### config.mk
export PLATFORM = asap7
export DESIGN_NAME = pulse_channel
export DESIGN_NICKNAME = d
export VERILOG_FILES = /design/src/rtl/pulse_channel_pkg.sv /design/src/rtl/pulse_channel_envelope.sv /design/src/rtl/pulse_channel.sv
export SDC_FILE = /design/constraint.sdc
export NUM_CORES = 1
export LEC_CHECK = 0
export ABC_AREA = 1
export ABC_CLOCK_PERIOD_IN_PS = 380
export BUFFER_PORTS_ARGS = -buffer_cell BUFx4_ASAP7_75t_R
export CAP_MARGIN = 10
export CORE_ASPECT_RATIO = 0.6
export CORE_UTILIZATION = 40
export CORNER = TC
export CTS_CLUSTER_SIZE = 28
export DETAILED_ROUTE_END_ITERATION = 10
export PLACE_DENSITY = 0.73
export REMOVE_ABC_BUFFERS = 1
export SETUP_SLACK_MARGIN = 10.0
export SLEW_MARGIN = 40
export SYNTH_ARGS = -nofsm -noshare
export SYNTH_HDL_FRONTEND = slang
export SYNTH_SLANG_ARGS = --single-unit
### constraint.sdc
# times in ps, capacitances in fF
create_clock -name i_clk -period 380 [get_ports i_clk]
set_clock_uncertainty 10 [all_clocks]
set_input_delay 19 -clock i_clk [delete_from_list [all_inputs] [get_ports i_clk]]
set_output_delay 19 -clock i_clk [all_outputs]
set_load 5 [all_outputs]
### src/rtl/pulse_channel_pkg.sv
// Shared encodings for the pulse-wave voice.
// Duty selects, FSM states and the duty-window compare.
package pulse_channel_pkg;

    localparam logic [1:0] DUTY_12 = 2'd0;
    localparam logic [1:0] DUTY_25 = 2'd1;
    localparam logic [1:0] DUTY_50 = 2'd2;
    localparam logic [1:0] DUTY_75 = 2'd3;

    typedef enum logic {
        ST_IDLE = 1'b0,
        ST_PLAY = 1'b1
    } state_t;

    function automatic logic duty_high(
        input logic [1:0] duty,
        input logic [2:0] top
    );
        logic hi;
        hi = 1'b0;
        unique case (1'b1)
            (duty == DUTY_12): hi = (top == 3'b111);
            (duty == DUTY_25): hi = (top[2:1] == 2'b11);
            (duty == DUTY_50): hi = top[2];
            default:           hi = (top[2:1] != 2'b00);
        endcase
        return hi;
    endfunction

endpackage

### src/rtl/pulse_channel_envelope.sv
// Envelope level, decay divider and note-length counter.
// A load always wins over a tick in the same cycle.
module pulse_envelope
    import pulse_channel_pkg::*;
#(
    parameter int OUT_WIDTH    = 9,
    parameter int LENGTH_WIDTH = 8,
    parameter int DECAY_WIDTH  = 4
) (
    input  logic                    i_clk,
    input  logic                    i_reset,
    input  logic                    i_load,
    input  logic                    i_tick,
    input  logic [OUT_WIDTH-1:0]    i_volume,
    input  logic [DECAY_WIDTH-1:0]  i_decay,
    input  logic [LENGTH_WIDTH-1:0] i_length,
    output logic [OUT_WIDTH-1:0]    o_level,
    output logic                    o_expire
);

    logic [OUT_WIDTH-1:0]    level_q, level_d;
    logic [DECAY_WIDTH-1:0]  decay_q, decay_d;
    logic [DECAY_WIDTH-1:0]  cnt_q, cnt_d;
    logic [LENGTH_WIDTH-1:0] len_q, len_d;

    assign o_level  = level_q;
    assign o_expire = i_tick && (len_q == LENGTH_WIDTH'(1));

    always_comb begin
        level_d = level_q;
        decay_d = decay_q;
        cnt_d   = cnt_q;
        len_d   = len_q;
        if (i_load) begin
            level_d = i_volume;
            decay_d = i_decay;
            len_d   = i_length;
            cnt_d   = '0;
        end else if (i_tick) begin
            if (decay_q != '0) begin
                if (cnt_q == decay_q - DECAY_WIDTH'(1)) begin
                    cnt_d = '0;
                    if (level_q != '0)
                        level_d = level_q - OUT_WIDTH'(1);
                end else begin
                    cnt_d = cnt_q + DECAY_WIDTH'(1);
                end
            end
            if (len_q != '0)
                len_d = len_q - LENGTH_WIDTH'(1);
        end
    end

    always_ff @(posedge i_clk) begin
        if (i_reset) begin
            level_q <= '0;
            decay_q <= '0;
            cnt_q   <= '0;
            len_q   <= '0;
        end else begin
            level_q <= level_d;
            decay_q <= decay_d;
            cnt_q   <= cnt_d;
            len_q   <= len_d;
        end
    end

endmodule

### src/rtl/pulse_channel.sv
// Pulse-wave voice: FSM, phase accumulator, pending note buffer.
// Pending notes take effect on a phase wrap or at length expiry.
module pulse_channel
    import pulse_channel_pkg::*;
#(
    parameter int PHASE_WIDTH  = 32,
    parameter int OUT_WIDTH    = 9,
    parameter int LENGTH_WIDTH = 8,
    parameter int DECAY_WIDTH  = 4
) (
    input  logic                    i_clk,
    input  logic                    i_reset,
    input  logic                    i_tick_stb,
    input  logic                    i_note_valid,
    output logic                    o_note_ready,
    input  logic [PHASE_WIDTH-1:0]  i_phase_delta,
    input  logic [1:0]              i_duty,
    input  logic [OUT_WIDTH-1:0]    i_volume,
    input  logic [DECAY_WIDTH-1:0]  i_decay,
    input  logic [LENGTH_WIDTH-1:0] i_length,
    output logic [OUT_WIDTH-1:0]    o_output,
    output logic                    o_frame_pulse,
    output logic                    o_active
);

    state_t                  state_q, state_d;
    logic [PHASE_WIDTH-1:0]  phase_q, phase_d;
    logic [PHASE_WIDTH-1:0]  delta_q, delta_d;
    logic [1:0]              duty_q, duty_d;
    logic [OUT_WIDTH-1:0]    out_q, out_d;

    logic                    pv_q, pv_d;
    logic [PHASE_WIDTH-1:0]  p_delta_q, p_delta_d;
    logic [1:0]              p_duty_q, p_duty_d;
    logic [OUT_WIDTH-1:0]    p_vol_q, p_vol_d;
    logic [DECAY_WIDTH-1:0]  p_decay_q, p_decay_d;
    logic [LENGTH_WIDTH-1:0] p_len_q, p_len_d;

    logic [PHASE_WIDTH:0]    sum;
    logic                    wrap, play, xfer, take_pend;
    logic                    env_load, env_tick, expire;
    logic [OUT_WIDTH-1:0]    env_vol, level;
    logic [DECAY_WIDTH-1:0]  env_decay;
    logic [LENGTH_WIDTH-1:0] env_len;

    assign o_note_ready  = !pv_q && !i_reset;
    assign o_output      = out_q;
    assign o_active      = (state_q == ST_PLAY);
    assign o_frame_pulse = phase_q[PHASE_WIDTH-1];

    assign sum       = {1'b0, phase_q} + {1'b0, delta_q};
    assign wrap      = sum[PHASE_WIDTH];
    assign play      = (state_q == ST_PLAY);
    assign xfer      = i_note_valid && o_note_ready;
    assign take_pend = play && pv_q && (wrap || expire);
    assign env_load  = (!play && xfer) || take_pend;
    assign env_tick  = play && i_tick_stb;
    assign env_vol   = play ? p_vol_q : i_volume;
    assign env_decay = play ? p_decay_q : i_decay;
    assign env_len   = play ? p_len_q : i_length;

    pulse_envelope #(
        .OUT_WIDTH    (OUT_WIDTH),
        .LENGTH_WIDTH (LENGTH_WIDTH),
        .DECAY_WIDTH  (DECAY_WIDTH)
    ) u_env (
        .i_clk    (i_clk),
        .i_reset  (i_reset),
        .i_load   (env_load),
        .i_tick   (env_tick),
        .i_volume (env_vol),
        .i_decay  (env_decay),
        .i_length (env_len),
        .o_level  (level),
        .o_expire (expire)
    );

    always_comb begin
        state_d   = state_q;
        phase_d   = phase_q;
        delta_d   = delta_q;
        duty_d    = duty_q;
        pv_d      = pv_q;
        p_delta_d = p_delta_q;
        p_duty_d  = p_duty_q;
        p_vol_d   = p_vol_q;
        p_decay_d = p_decay_q;
        p_len_d   = p_len_q;
        case (state_q)
            ST_IDLE: begin
                if (xfer) begin
                    delta_d = i_phase_delta;
                    duty_d  = i_duty;
                    phase_d = '0;
                    state_d = ST_PLAY;
                end
            end
            default: begin
                phase_d = sum[PHASE_WIDTH-1:0];
                if (xfer) begin
                    pv_d      = 1'b1;
                    p_delta_d = i_phase_delta;
                    p_duty_d  = i_duty;
                    p_vol_d   = i_volume;
                    p_decay_d = i_decay;
                    p_len_d   = i_length;
                end
                // xfer and take_pend are exclusive: ready needs an empty buffer
                if (take_pend) begin
                    delta_d = p_delta_q;
                    duty_d  = p_duty_q;
                    pv_d    = 1'b0;
                    if (expire)
                        phase_d = '0;
                end else if (expire) begin
                    state_d = ST_IDLE;
                end
            end
        endcase
        out_d = (play && duty_high(duty_q, phase_q[PHASE_WIDTH-1 -: 3]))
              ? level : '0;
    end

    always_ff @(posedge i_clk) begin
        if (i_reset) begin
            state_q   <= ST_IDLE;
            phase_q   <= '0;
            delta_q   <= '0;
            duty_q    <= '0;
            out_q     <= '0;
            pv_q      <= 1'b0;
            p_delta_q <= '0;
            p_duty_q  <= '0;
            p_vol_q   <= '0;
            p_decay_q <= '0;
            p_len_q   <= '0;
        end else begin
            state_q   <= state_d;
            phase_q   <= phase_d;
            delta_q   <= delta_d;
            duty_q    <= duty_d;
            out_q     <= out_d;
            pv_q      <= pv_d;
            p_delta_q <= p_delta_d;
            p_duty_q  <= p_duty_d;
            p_vol_q   <= p_vol_d;
            p_decay_q <= p_decay_d;
            p_len_q   <= p_len_d;
        end
    end

endmodule

After elaboration in Yosys (flattened, before gate mapping)
Cells that the tools add are included.
- bits in registers: 157
- word-level logic and storage cells: 90
- output and inout bits: 12
- $add $sub $neg: 5
- muxes and demuxes: 29
- eq/ne operators: 7
- bitwise logic cells: 1
- reductions and logical operators: 33
- operator list (operator ; number):
    two-way mux 32 bit ; 7
    two-way mux 9 bit ; 6
    adder 32 x 32 -> 33 bit ; 1
    two-way mux 8 bit ; 4
    nonzero test 2 bit ; 8
    AND reduction 2 bit ; 5
    nonzero test 9 bit ; 1
    subtractor 9 x 1 -> 9 bit, second input constant ; 1
    == test 8 x 1 -> 1 bit, second input constant ; 1
    logical AND 1 bit ; 8
    two-way mux 4 bit ; 2
    nonzero test 8 bit ; 1
    subtractor 8 x 1 -> 8 bit, second input constant ; 1
    two-way mux 1 bit ; 6
    two-way mux 2 bit ; 3
    adder 4 x 1 -> 4 bit, second input constant ; 1
    == test 2 bit, second input constant ; 2
    == test 4 bit ; 1
    AND reduction 4 bit ; 1
    nonzero test 4 bit ; 1
    OR reduction 2 bit ; 2
    subtractor 4 x 1 -> 4 bit, second input constant ; 1
    == test 3 bit, second input constant ; 1
    logical NOT 1 bit ; 3
    other kinds (6) ; 7

Depth between registers and ports, before layout
Gate-level depths: netlist (run 1).
- word-level depth: 7
- mapped depth: 14

Hierarchy
From an unflattened synthesis (run 1), not the netlist that was laid out.
- cell total of the unflattened synthesis: 1356
- area total of the unflattened synthesis: 162.334 µm²
- by module, submodules not included (module ; cells an instance ; times used ; area an instance (µm²) ; seq. area each (µm²)):
    pulse_channel ; 1122 ; 1 ; 134.296 ; 38.491
    pulse_envelope ; 234 ; 1 ; 28.037 ; 7.290

Worst setup path before layout (run 1)
Ideal clock, no wire load.
- kind: register -> register
- from: register delta_q[0]
- to: register delta_q[2]
- buffers on the path: 1
- setup time: 21.6 ps
- stages on the path, launching flop included: 14
- setup slack: -35.9 ps
- arrival: 384.3 ps
- path through: DFFHQNx1 -> NOR2x1 -> FAx1 -> NOR2x1 -> OAI21x1 -> NOR2x1 -> OAI21x1 -> AOI21x1 -> OAI21x1 -> NAND2x2 -> NOR2x2 -> INVx3 -> BUFx12f -> OAI22x1
- word-level cells in the longest chain between the ends: 5
- ends and longest elaborated chain (item ; line ; text):
    start, declared ; pulse_channel.sv:28 ; logic [PHASE_WIDTH-1:0] delta_q, delta_d;
    start signal, assigned ; pulse_channel.sv:140 ; delta_q <= delta_d;
    adder 32 x 32 -> 33 bit ; pulse_channel.sv:51 ; assign sum = {1'b0, phase_q} + {1'b0, delta_q};
    logical OR 1 bit ; pulse_channel.sv:55 ; assign take_pend = play && pv_q && (wrap || expire);
    logical AND 1 bit ; pulse_channel.sv:55 ;
    != test 2 x 1 -> 1 bit (no line) ; -- ;
    AND reduction 2 bit (no line) ; -- ;
Every way passes these cells.
A chain may end at the register's enable or synchronous reset.

Worst setup path in the final report (run 1)
- from: register delta_q[16]
- to: register u_env.level_q[2], in the netlist u_env.o_level[2]
- word-level cells in the longest chain between the ends: 6
- elaborated cells on any way between the ends: 10
- classes of those cells: add/sub: 1; mux: 1; reduce/logical: 8
- ends and longest elaborated chain (item ; line ; text):
    adder 32 x 32 -> 33 bit * ; pulse_channel.sv:51 ;
    logical OR 1 bit * ; pulse_channel.sv:55 ;
    logical AND 1 bit * ; pulse_channel.sv:55 ;
    logical OR 1 bit * ; pulse_channel.sv:56 ; assign env_load = (!play && xfer) || take_pend;
    nonzero test 2 bit (no line) ; -- ;
    AND reduction 4 bit (no line) ; -- ;
    end signal, assigned ; pulse_channel_envelope.sv:61 ; level_q <= level_d;
    end, declared ; pulse_channel_envelope.sv:21 ; logic [OUT_WIDTH-1:0] level_q, level_d;
Every way passes the cells marked *; elsewhere a longest branch is shown, timed or not.

==> results of run 1 <==
==> cell type report <==
class                      count  area, µm²
fill                        1797        185
multi-input combinational    918       97.4
sequential                   157       45.8
timing repair buffer         329       28.8
clock buffer                  23       6.69
inverter                     126       5.90
tap                          138       4.02
clock inverter                 9       1.04
timing repair inverter         1     0.0875
==> cell usage in the layout, fill, tap and decap left out, drive strengths merged, types with 51 or more instances in the layout <==
cell type	netlist	final
BUF	60	352
NOR2	192	192
DFFHQN	157	157
NAND2	154	155
INV	126	135
AOI21	132	132
AO21	98	98
OAI21	72	72
OA211	57	57
XOR2	51	51
==> final timing paths <==
check	from	end	slack [ps]	depth (start not counted)
worst max-delay path	delta_q[16]$_SDFFE_PP0P_	u_env.o_level[2]$_SDFFE_PP0P_	-1	12
worst min-delay path	i_decay[3]	p_decay_q[3]$_SDFFE_PP0P_	1	4
worst max register to register	delta_q[16]$_SDFFE_PP0P_	u_env.o_level[2]$_SDFFE_PP0P_	-1	12
worst min register to register	duty_q[1]$_SDFFE_PP0P_	duty_q[1]$_SDFFE_PP0P_	42	1
==> flip-flops by register name, summed over array words and instances (netlist names) <==
name / count
delta_q: 32
duty_q: 2
u_env.len_q: 8
pv_q: 1
p_delta_q: 32
p_len_q: 8
u_env.cnt_q: 4
p_duty_q: 2
u_env.decay_q: 4
o_active: 1
u_env.o_level: 9
p_decay_q: 4
p_vol_q: 9
phase_q: 32
o_output: 9
==> metal layers <==
layer	global-route usage, %	vias to the layer above	routed length [µm]
M1	-	4713	-
M2	23.6	6422	1490
M3	15.0	616	1440
M4	2.72	75	355
M5	1.58	2	63
M6	0	0	5
M7	0	-	0
==> report_power, final <==
part | switching, mW | internal (mW) | total, mW
Combinational | 0.183 | 0.173 | 0.356
Sequential | 0.0234 | 0.530 | 0.554
Clock | 0.233 | 0.386 | 0.619
Total | 0.440 | 1.09 | 1.53
==> logic make-up (layout without fill, tap and decap cells) <==
| kind of cell | after synthesis | count (layout) | synth area share, % |
|---|---|---|---|
| AO/OA/AOI/OAI | 414 | 414 | 29.6 |
| XOR/XNOR | 65 | 65 | 6.80 |
| adder cells (fa/ha/maj) | 3 | 3 | 0.304 |
| buffers and inverters | 186 | 488 | 7.01 |
| flip-flops | 157 | 157 | 29.9 |
| AND/OR/NAND/NOR | 435 | 436 | 26.4 |
==> worst reg2reg max path: stages (launching register included) <==
cell and delay (ps):
DFFHQNx1 70, XOR2x2 49, AND2x4 25, NAND2x2 14, NOR2x2 15, NAND2x2 12, AOI21x1 18, OAI21x1 23
BUFx3 37, NAND3x1 21, BUFx6f 26, OAI21x1 16, AOI21x1 12
==> repair_timing <==
action | 4_1_cts | 5_1_grt
hold endpoints to repair | 110 | 19
cloned | 1 | 2
pin swaps | 12 | 16
hold buffers | 121 | 19
setup buffers | 24 | 31
gates resized for setup | 8 | 18
setup endpoints to repair | 48 | 63
==> metrics by stage <==
stage	setup TNS, ps	total power, mW
after floorplan	-59478	0.814
after global placement	0	0.872
after detailed placement	0	0.876
after CTS	0	1.52
after global routing	-107	1.57
final	-1.42	1.53
==> summary.md, run 1 <==
| Metric | Value |
|---|---|
| Status | finished, violations left |
| Failing checks | setup timing |
| Crit end category | register |
| Cell taking the most area after synthesis | DFFHQNx1 |
| Clock buffer depth | 2 |
| Placed cell count | about 1500 |
| Pleak | 184 nW |
| DRC errors left | 0 |
| I/O pin count | 71 |
| Std-Cell Rows | 55 |
| Setup CP Type | register to register |
| Post-synth top area share | 29.9% |
| Actual slew at the worst max-slew pin | 132 ps |
| Placement Cell Area | approximately 170 µm² |
| Top-count cell post-synth | NOR2x1 |
| Clock buffer count from CTS | 17 |
| Period utilization | 100% |
| I/O Buffers | 70 |
| Critical path cell sequence | XOR2x2 -> AND2x4 -> NAND2x2 -> NOR2x2 -> NAND2x2 -> AOI21x1 -> OAI21x1 -> BUFx3 -> NAND3x1 -> BUFx6f -> OAI21x1 -> AOI21x1 |
| Synth top cells by count | NOR2x1 (181), DFFHQNx1 (157), NAND2x1 (142) |
| Pre-CTS WS | ~4.7 ps |
| Final non-filler cell total | roughly 1700 |
| Gate Count Post-Synth | between 1000 and 1500 |
| CP max FO | 8 |
| Fin util | between 50% and 60% |
| Layout cell share with drive strength beyond 1 | approximately 40% |
| Peak per-stage delay on the critical path | roughly 70 ps |
| Dpl hpwl | about 2500 µm |
| Slowest-stage cell, CP | DFFHQNx1 |
| Wire length per cell | just under 2 µm |
| CTS H-tree lvls | 4 |
| VDD IR max | roughly 0.0037 V |
| Max Fclk | about 2.6 GHz |
| Via density | ~7 |
| Number of global-route vias before repair | 10800 |
| CTS tree | built |
| Synthesized cell area | ~150 µm² |
| Global-route usage over all layers | between 8 and 9% |
| Main synth FF type | DFFHQNx1 |
| Initial core utilization | roughly two fifths |
| Die height | 17.2 µm |
| Crit start category | register |
| GP Congestion | approximately 0.57 |
| Die ar. | ~470 µm² |
| Ant diodes | 0 |
| Worst setup margin | -1.18 ps |
| Core area | around 370 µm² |
| Die width | 27.3 µm |
| Asr flop ratio synth | 0% |
| Max_slew headroom | 58.7% |
| Overflow after GRT | 0 |
| Pin count of the biggest net entering global routing | between 60 and 70 |
| DR iter-0 viols | 161 |
| Area Growth Syn to Fin | 23.7% |
| Pwr dens | 8060 mW/mm² |
| Cell area after layout | between 150 and 200 µm² |
| Synth Register Bits | roughly 160 |
| Max cap viols | 0 |
| Crit path max-delay family | simple AND/OR/NAND/NOR gates |
| Total Wirelength | approximately 3400 µm |
| Hold WS | approximately 1.2 ps |
| RSZ-0062 raised after global routing | true |
| WP data required | 428 ps |
| Drt pass-1 iters | 4 |
| CP Data Arrival Time | between 400 and 500 ps |
| Final Hold Fails | 0 |
| Clock sinks | 157 |
| Hold Crit Class | input port to register |
| Max Transition Viols Final | 0 |
| Distinct cells, synth | 35 |
| Sequential-to-total area share from yosys stat | 29.9% |
| Avg Cell Area, Syn | approximately 0.12 µm² |
| Tmin final | 381 ps |
| Setup-failing EPs final | 3 |
| Layout Nets | around 1600 |
| Ranking of synthesized cells by area | DFFHQNx1 (30%), NOR2x1 (10%), AOI21x1 (10%), NAND2x1 (8.1%), AO21x1 (5.6%) |
| YS warnings | 1 |
| Via count | about 12000 |
| Post-route ant nets | 0 |
| Worst-path clk slew | 15 ps |
| First-pass GRT wire length | 5290 µm |
| CTS Root Cell | BUFx8 |
| Worst-skew pair later-pin latency | slightly above 90 ps |
| Buf/Inv on CP | 2 |
(Power assumes the default switching activity.)
==> run 2, diff against run 1 <==
--- a/config.mk
+++ b/config.mk
@@ -6,7 +6,7 @@
 export NUM_CORES = 1
 export LEC_CHECK = 0
 export ABC_AREA = 1
-export ABC_CLOCK_PERIOD_IN_PS = 380
+export ABC_CLOCK_PERIOD_IN_PS = 470
 export BUFFER_PORTS_ARGS = -buffer_cell BUFx4_ASAP7_75t_R
 export CAP_MARGIN = 10
 export CORE_ASPECT_RATIO = 0.6
@@ -14,10 +14,9 @@
 export CORNER = TC
 export CTS_CLUSTER_SIZE = 28
 export DETAILED_ROUTE_END_ITERATION = 10
-export PLACE_DENSITY = 0.73
+export PLACE_DENSITY = 0.7
 export REMOVE_ABC_BUFFERS = 1
 export SETUP_SLACK_MARGIN = 10.0
-export SLEW_MARGIN = 40
 export SYNTH_ARGS = -nofsm -noshare
 export SYNTH_HDL_FRONTEND = slang
 export SYNTH_SLANG_ARGS = --single-unit
==> constraint.sdc (replaced) <==
# times in ps, capacitances in fF
create_clock -name i_clk -period 470 [get_ports i_clk]
set_clock_uncertainty 10 [all_clocks]
set_input_delay 23.5 -clock i_clk [delete_from_list [all_inputs] [get_ports i_clk]]
set_output_delay 23.5 -clock i_clk [all_outputs]
set_load 5 [all_outputs]
==> run 2 against run 1 <==
The run ends with hold timing unresolved. Sequential power fell by 19%. Power fell by 21%. First-iteration DRC count fell by 4.3%. Global-route usage fell by 0.23 points. Core utilization fell by 3.3 points. Worst hold slack got worse by 1.5 ps. Largest cell class unchanged.
==> summary.md, run 2 (synthesis results as in run 1) <==
| Metric | Value |
|---|---|
| Status | finished, violations left (unchanged) |
| Failing checks | hold timing (was setup timing) |
| GRT Max-Usage Layer | M2 (unchanged) |
| Period utilization | 92.9% (was 100%) |
| I/O Buffers | 70 (unchanged) |
| WP data required | 528 ps (was 428 ps) |
| Sequential share of power | 37.5% (was 36.2%) |
| Initial core utilization | 41.0% (unchanged) |
| Hold WS | -0.278 ps (was 1.24 ps) |
| Placed cell count | 1429 (was 1471) |
| M3 wire len | 1320 µm (was 1440 µm) |
| Clock sinks | 157 (unchanged) |
| Core area | 374 µm² (unchanged) |
| Max Fclk | 2.29 GHz (was 2.62 GHz) |
| Switching Fraction | 28.6% (was 28.8%) |
| Max Transition Viols Final | 0 (unchanged) |
| Clock share of power | 41.6% (was 40.5%) |
| Layout cell share with drive strength beyond 1 | 33.8% (was 40.0%) |
| Std-Cell Rows | 55 (unchanged) |
| Worst-path clk slew | 15 ps (about the same) |
| Cell area after layout | 177 µm² (was 190 µm²) |
| Ant diodes | 0 (unchanged) |
| CP Data Arrival Time | 495 ps (was 429 ps) |
| Setup CP Type | register to register (unchanged) |
| Actual slew at the worst max-slew pin | 204 ps (was 132 ps) |
| Pin count of the biggest net entering global routing | 51 (was 67) |
| CTS Root Cell | BUFx8 (unchanged) |
| Via count | 11100 (was 11800) |
| Clock buffer depth | 2 (unchanged) |
| Fillers | 1934 (was 1797) |
| Final non-filler cell total | 1575 (was 1701) |
| Dpl hpwl | 2400 µm (was 2470 µm) |
| Die ar. | 468 µm² (unchanged) |
| Setup tns final | 0 ps (was -1.42 ps) |
| Cell internal pwr | 859 µW (was 1.09 mW) |
| Area Growth Syn to Fin | 15.7% (was 23.7%) |
| Wire length per cell | 2.03 µm (was 1.97 µm) |
| Global-route track usage on M2 | 23.3% (was 23.6%) |
| Die height | 17.2 µm (unchanged) |
| Most frequent cells in the layout | NOR2x1 (181), DFFHQNx1 (157), NAND2x1 (142) (was NOR2x1 (176), DFFHQNx1 (157), BUFx2 (142)) |
| Overflow after GRT | 0 (unchanged) |
| Length of routed wiring on M2 | 1500 µm (was 1490 µm) |
| DRC errors left | 0 (unchanged) |
| Max_slew headroom | 36.1% (was 58.7%) |
| Via density | 7.06 (was 6.95) |
| I/O pin count | 71 (unchanged) |
| GR M3 Demand/Resource | 14.1% (was 15.0%) |
| Total setup buffers inserted after CTS | 0 (was 24) |
| Resized Gates After CTS | 0 (was 8) |
| Tmin final | 437 ps (was 381 ps) |
| Die width | 27.3 µm (unchanged) |
| Final Power | 1.20 mW (was 1.53 mW) |
| Clock buffer count from CTS | 17 (unchanged) |
| First-pass GRT wire length | 5100 µm (was 5290 µm) |
| Worst-skew pair later-pin latency | 83 ps (was 91 ps) |
| Crit end category | register (unchanged) |
| Hold Crit Class | input port to register (unchanged) |
| Worst setup margin | 33.4 ps (was -1.18 ps) |
| GP Congestion | 0.577 (was 0.573) |
| Sw Pwr | 344 µW (was 440 µW) |
| Number of global-route vias before repair | 10200 (was 10800) |
| Part of the power in combinational logic | 20.9% (was 23.3%) |
| # hold bufs at CTS | 114 (was 121) |
| Setup-failing EPs final | 0 (was 3) |
| VDD IR max | 0.00308 V (was 0.00375 V) |
| Top flop regs | delta_q x32, p_delta_q x32, phase_q x32 (unchanged) |
| Layout Nets | 1484 (was 1610) |
| Pre-CTS WS | 40.7 ps (was 4.67 ps) |
| Detail Route M4 WL | 307 µm (was 355 µm) |
| Crit start category | register (unchanged) |
| Total Wirelength | 3200 µm (was 3360 µm) |
| CTS H-tree lvls | 4 (unchanged) |
| Post-route ant nets | 0 (unchanged) |
| Max cap viols | 0 (unchanged) |
| Global-route usage over all layers | 8.49% (was 8.72%) |
| DR iter-0 viols | 154 (was 161) |
| Commonest non-fill, non-tap cell in the layout | NOR2x1 (unchanged) |
| RSZ-0062 raised after global routing | false (was true) |
| Pleak | 162 nW (was 184 nW) |
| CP max FO | 13 (was 8) |
| Fin util | 47.4% (was 50.6%) |
| Placement Cell Area | 162 µm² (was 166 µm²) |
| Final Hold Fails | 1 (was 0) |
| CTS tree | built (unchanged) |
| Pwr dens | 6780 mW/mm² (was 8060 mW/mm²) |
| Drt pass-1 iters | 4 (unchanged) |
| Grt M4 use | 2.37% (was 2.72%) |
==> run 2: worst max-delay path, cell delays in order, from the launching register on <==
cell and delay, ps:
DFFHQNx1 70, NOR2x1 33, FAx1 37, NOR2x1 26
OAI21x1 17, NOR2x1 17, OAI21x1 21, AOI21x1 13
OAI21x1 21, NAND2x2 31, BUFx3 48, NAND2x2 53
OAI22x1 22
==> run 2: power groups by stage <==
stage / clock, mW / sequential (mW) / combinational (mW)
3_3_place_gp: 0 / 0.462 / 0.233
6_report: 0.501 / 0.451 / 0.251
2_1_floorplan: 0 / 0.460 / 0.198
3_5_place_dp: 0 / 0.463 / 0.234
5_1_grt: 0.518 / 0.453 / 0.263
4_1_cts: 0.505 / 0.452 / 0.251
==> run 2: cell type report <==
cell class              instances  area, µm²  area share (%)
inverters                     126       5.76            3.25
clock inverters                 9      0.846           0.477
repair buffers                205       17.5            9.84
flip-flops and latches        157       45.8            25.8
multi-input cells             917       96.8            54.6
clock buffers                  23       6.74            3.80
well taps                     138       4.02            2.27
==> run 2: final timing paths <==
kind	start	endpoint	slack [ps]	cells past startpoint
max	delta_q[0]$_SDFFE_PP0P_	delta_q[6]$_SDFFE_PP0P_	33	12
min	i_phase_delta[7]	delta_q[7]$_SDFFE_PP0P_	-0.3	5
max reg2reg	delta_q[0]$_SDFFE_PP0P_	delta_q[6]$_SDFFE_PP0P_	33	12
min reg2reg	duty_q[1]$_SDFFE_PP0P_	duty_q[1]$_SDFFE_PP0P_	44	1
==> run 2: layer usage <==
layer | share of wire [%] | vias up
M5 | 2.5 | 2
M6 | 0.12 | 0
M2 | 47 | 6028
M3 | 41 | 561
M4 | 9.6 | 75
M1 | - | 4460
M7 | 0 | -
==> run 3, diff against run 2 <==
--- a/config.mk
+++ b/config.mk
@@ -8,15 +8,17 @@
 export ABC_AREA = 1
 export ABC_CLOCK_PERIOD_IN_PS = 470
 export BUFFER_PORTS_ARGS = -buffer_cell BUFx4_ASAP7_75t_R
-export CAP_MARGIN = 10
+export CAP_MARGIN = 20
 export CORE_ASPECT_RATIO = 0.6
-export CORE_UTILIZATION = 40
+export CORE_UTILIZATION = 30
 export CORNER = TC
 export CTS_CLUSTER_SIZE = 28
 export DETAILED_ROUTE_END_ITERATION = 10
-export PLACE_DENSITY = 0.7
+export PLACE_DENSITY = 0.59
 export REMOVE_ABC_BUFFERS = 1
 export SETUP_SLACK_MARGIN = 10.0
 export SYNTH_ARGS = -nofsm -noshare
 export SYNTH_HDL_FRONTEND = slang
+export SYNTH_HIERARCHICAL = 1
+export SYNTH_MINIMUM_KEEP_SIZE = 0
 export SYNTH_SLANG_ARGS = --single-unit
==> run 3 against run 2 <==
The run now ends clean. Core utilization down 12 points. Die area up 37%. Cell count increased by 8.8%. Power grew 2.1%. Area after synthesis is 5.8% higher. Sequential power is 1% lower.
==> summary.md, run 3 <==
| Metric | Value |
|---|---|
| Status | complete, no violations (was finished, violations left) |
| Pin count of the biggest net entering global routing | 115 (was 51) |
| Area Growth Syn to Fin | 16.6% (was 15.7%) |
| Overflow after GRT | 0 (unchanged) |
| Period utilization | 94.5% (was 92.9%) |
| Buf/Inv on CP | 3 (was 1) |
| I/O pin count | 71 (unchanged) |
| Global-route usage over all layers | 6.80% (was 8.49%) |
| Clock buffer depth | 2 (unchanged) |
| Number of global-route vias before repair | 10800 (was 10200) |
| Cell internal pwr | 889 µW (was 859 µW) |
| Setup tns final | 0 ps (unchanged) |
| Crit path max-delay family | compound AO/OA/AOI/OAI gates (was simple AND/OR/NAND/NOR gates) |
| Initial core utilization | 30.4% (was 41.0%) |
| Actual slew at the worst max-slew pin | 249 ps (was 204 ps) |
| Most frequent cells in the layout | NOR2x1 (164), INVx1 (159), AOI21x1 (156), DFFHQNx1 (156), NAND2x1 (155) (was NOR2x1 (181), DFFHQNx1 (157), NAND2x1 (142)) |
| Pwr dens | 6490 mW/mm² (was 6780 mW/mm²) |
| First-pass GRT wire length | 5610 µm (was 5100 µm) |
| Simple-Gate Fraction of Synth Area | 27.3% (was 26.4%) |
| Crit end category | register (unchanged) |
| Synth top cells by count | NOR2x1 (165), INVx1 (160), DFFHQNx1 (157) (was NOR2x1 (181), DFFHQNx1 (157), NAND2x1 (142)) |
| Hold Crit Class | input port to register (unchanged) |
| Max cap viols | 0 (unchanged) |
| Commonest non-fill, non-tap cell in the layout | NOR2x1 (unchanged) |
| Max Fclk | 2.25 GHz (was 2.29 GHz) |
| Via count | 11900 (was 11100) |
| Final Hold Fails | 0 (was 1) |
| WP data required | 516 ps (was 528 ps) |
| CP Data Arrival Time | 490 ps (was 495 ps) |
| Top-count cell post-synth | NOR2x1 (unchanged) |
| XOR/XNOR Fraction of Synth Area | 4.76% (was 6.80%) |
| Sw Pwr | 339 µW (was 344 µW) |
| Final Power | 1.23 mW (was 1.20 mW) |
| CTS H-tree lvls | 4 (unchanged) |
| Gate Count Post-Synth | 1356 (was 1260) |
| Part of the power in combinational logic | 19.2% (was 20.9%) |
| Switching Fraction | 27.6% (was 28.6%) |
| Fillers | 2562 (was 1934) |
| Die height | 20.0 µm (was 17.2 µm) |
| Fin util | 35.4% (was 47.4%) |
| Pre-CTS WS | 25.2 ps (was 40.7 ps) |
| Layout cell share with drive strength beyond 1 | 32.4% (was 33.8%) |
| Hold WS | 0.203 ps (was -0.278 ps) |
| Dpl hpwl | 2610 µm (was 2400 µm) |
| Die width | 32.0 µm (was 27.3 µm) |
| Post-synthesis adder-cell area fraction | 0.126% (was 0.304%) |
| Distinct cells, synth | 41 (was 35) |
| Placement Cell Area | 171 µm² (was 162 µm²) |
| DR iter-0 viols | 191 (was 154) |
| Ant diodes | 0 (unchanged) |
| Avg Cell Area, Syn | 0.120 µm² (was 0.122 µm²) |
| Pleak | 173 nW (was 162 nW) |
| Ranking of synthesized cells by area | DFFHQNx1 (28%), AOI21x1 (11%), NOR2x1 (8.9%), NAND2x1 (8.4%), OAI21x1 (8.2%) (was DFFHQNx1 (30%), NOR2x1 (10%), AOI21x1 (10%), NAND2x1 (8.1%), AO21x1 (5.6%)) |
| Clock share of power | 44.5% (was 41.6%) |
| Max_slew headroom | 22.3% (was 36.1%) |
| Final non-filler cell total | 1713 (was 1575) |
| Clock buffer count from CTS | 17 (unchanged) |
| Clock sinks | 157 (unchanged) |
| VDD IR max | 0.00369 V (was 0.00308 V) |
| Synthesized cell area | 162 µm² (was 153 µm²) |
| Synth Register Bits | 157 (unchanged) |
| Post-synth top area share | 28.2% (was 29.9%) |
| Wire length per cell | 2.08 µm (was 2.03 µm) |
| Setup-failing EPs final | 0 (unchanged) |
| Main synth FF type | DFFHQNx1 (unchanged) |
| Placed cell count | 1547 (was 1429) |
| CTS tree | built (unchanged) |
| Asr flop ratio synth | 0% (unchanged) |
| Core area | 534 µm² (was 374 µm²) |
| Length of routed wiring on M2 | 1780 µm (was 1500 µm) |
| Drt pass-1 iters | 3 (was 4) |
| Layout Nets | 1595 (was 1484) |
| Sequential-to-total area share from yosys stat | 28.2% (was 29.9%) |
| Die ar. | 641 µm² (was 468 µm²) |
| CP dominant cell by count | AOI21x1 |
| Cell area after layout | 189 µm² (was 177 µm²) |
| Slowest-stage cell, CP | DFFHQNx1 (unchanged) |
| Peak per-stage delay on the critical path | 66 ps (was 70 ps) |
| Cell taking the most area after synthesis | DFFHQNx1 (unchanged) |
| Critical path cell sequence | NOR2x2 -> FAx1 -> INVx1 -> NAND2x1 -> OAI21x1 -> AOI21x1 -> OAI21x1 -> AOI21x1 -> OAI21x1 -> BUFx6f -> AOI21x1 -> BUFx3 -> NAND2x1 -> AOI21x1 (was NOR2x1 -> FAx1 -> NOR2x1 -> OAI21x1 -> NOR2x1 -> OAI21x1 -> AOI21x1 -> OAI21x1 -> NAND2x2 -> BUFx3 -> NAND2x2 -> OAI22x1) |
| Setup CP Type | register to register (unchanged) |
| DRC errors left | 0 (unchanged) |
| GP Congestion | 0.593 (was 0.577) |
| Max Transition Viols Final | 0 (unchanged) |
| Via density | 6.95 (was 7.06) |
| M3 wire len | 1480 µm (was 1320 µm) |
| Tmin final | 444 ps (was 437 ps) |
| Top flop regs | delta_q x32, p_delta_q x32, phase_q x32 (unchanged) |
| Worst-skew pair later-pin latency | 86 ps (was 83 ps) |
| Top sig layer | M5 (was M6) |
| Detail Route M4 WL | 230 µm (was 307 µm) |
| Post-synthesis compound-gate area fraction | 31.1% (was 29.6%) |
| Crit start category | register (unchanged) |
| Std-Cell Rows | 66 (was 55) |
| Total Wirelength | 3560 µm (was 3200 µm) |
| Worst-path clk slew | 15 ps (about the same) |
| Post-route ant nets | 0 (unchanged) |
| I/O Buffers | 70 (unchanged) |
| RSZ-0062 raised after global routing | false (unchanged) |
| Sequential share of power | 36.3% (was 37.5%) |
| CP max FO | 24 (was 13) |
| CTS Root Cell | BUFx8 (unchanged) |
| Main combinational cell family by area after synthesis | compound AO/OA/AOI/OAI gates (unchanged) |
| YS warnings | 33 (was 1) |
| Worst setup margin | 26.0 ps (was 33.4 ps) |
run 3: layer usage:
| metal | up-vias | track usage, % |
|---|---|---|
| M1 | 4776 | - |
| M3 | 460 | 11.4 |
| M6 | 0 | 0 |
| M5 | 0 | 1.48 |
| M7 | - | 0 |
| M2 | 6604 | 19.1 |
| M4 | 73 | 1.37 |
run 3: worst paths after layout:
kind / start / endpoint / slack (ps) / depth (start not counted)
worst min-delay path: i_phase_delta[23] / delta_q[23]$_SDFFE_PP0P_ / 0.2 / 5
worst max-delay path: phase_q[0]$_SDFFE_PP0P_ / u_env/o_level[7]$_SDFFE_PP0P_ / 26 / 14
worst min register to register: u_env/len_q[1]$_SDFFE_PP0P_ / u_env/len_q[1]$_SDFFE_PP0P_ / 54 / 1
worst max register to register: phase_q[0]$_SDFFE_PP0P_ / u_env/o_level[7]$_SDFFE_PP0P_ / 26 / 14
run 3: power groups by stage:
stage | Clock (mW) | Combinational [mW] | Sequential, mW
floorplan | 0 | 0.177 | 0.461
global placement | 0 | 0.216 | 0.457
detailed placement | 0 | 0.217 | 0.457
CTS | 0.553 | 0.234 | 0.446
global route | 0.567 | 0.249 | 0.446
finish | 0.546 | 0.236 | 0.446
run 3: cell families (layout without fill, tap and decap cells):
kind of cell | after synthesis | count (layout)
AND/OR/NAND/NOR | 462 | 462
flip-flops | 157 | 157
XOR/XNOR | 48 | 48
AO/OA/AOI/OAI | 454 | 454
adder cells (fa/ha/maj) | 1 | 1
buffers and inverters | 234 | 425
run 3: layout make-up:
type	instances	area (µm²)	share of cell area, %
Clock buffer	25	7.70	4.07
Timing Repair Buffer	226	19.5	10.3
Inverter	168	7.52	3.97
Sequential cell	157	45.8	24.2
Multi-Input combinational cell	965	103	54.4
Tap cell	166	4.84	2.56
Clock inverter	6	1.01	0.532
run 3: worst reg2reg max path, delay by kind of cell (launching register included):
kind | cells | stage delay [ps]
compound gates | 7 | 142
buf+inv | 3 | 88
simple gates | 3 | 66
flops | 1 | 66
fa+ha+maj | 1 | 44
run 3: what timing repair did:
action,CTS,global route
resized for setup,0,5
hold buffers,112,20
endpoints found under the setup margin,0,12
hold endpoints to repair,106,22
setup buffers,0,3
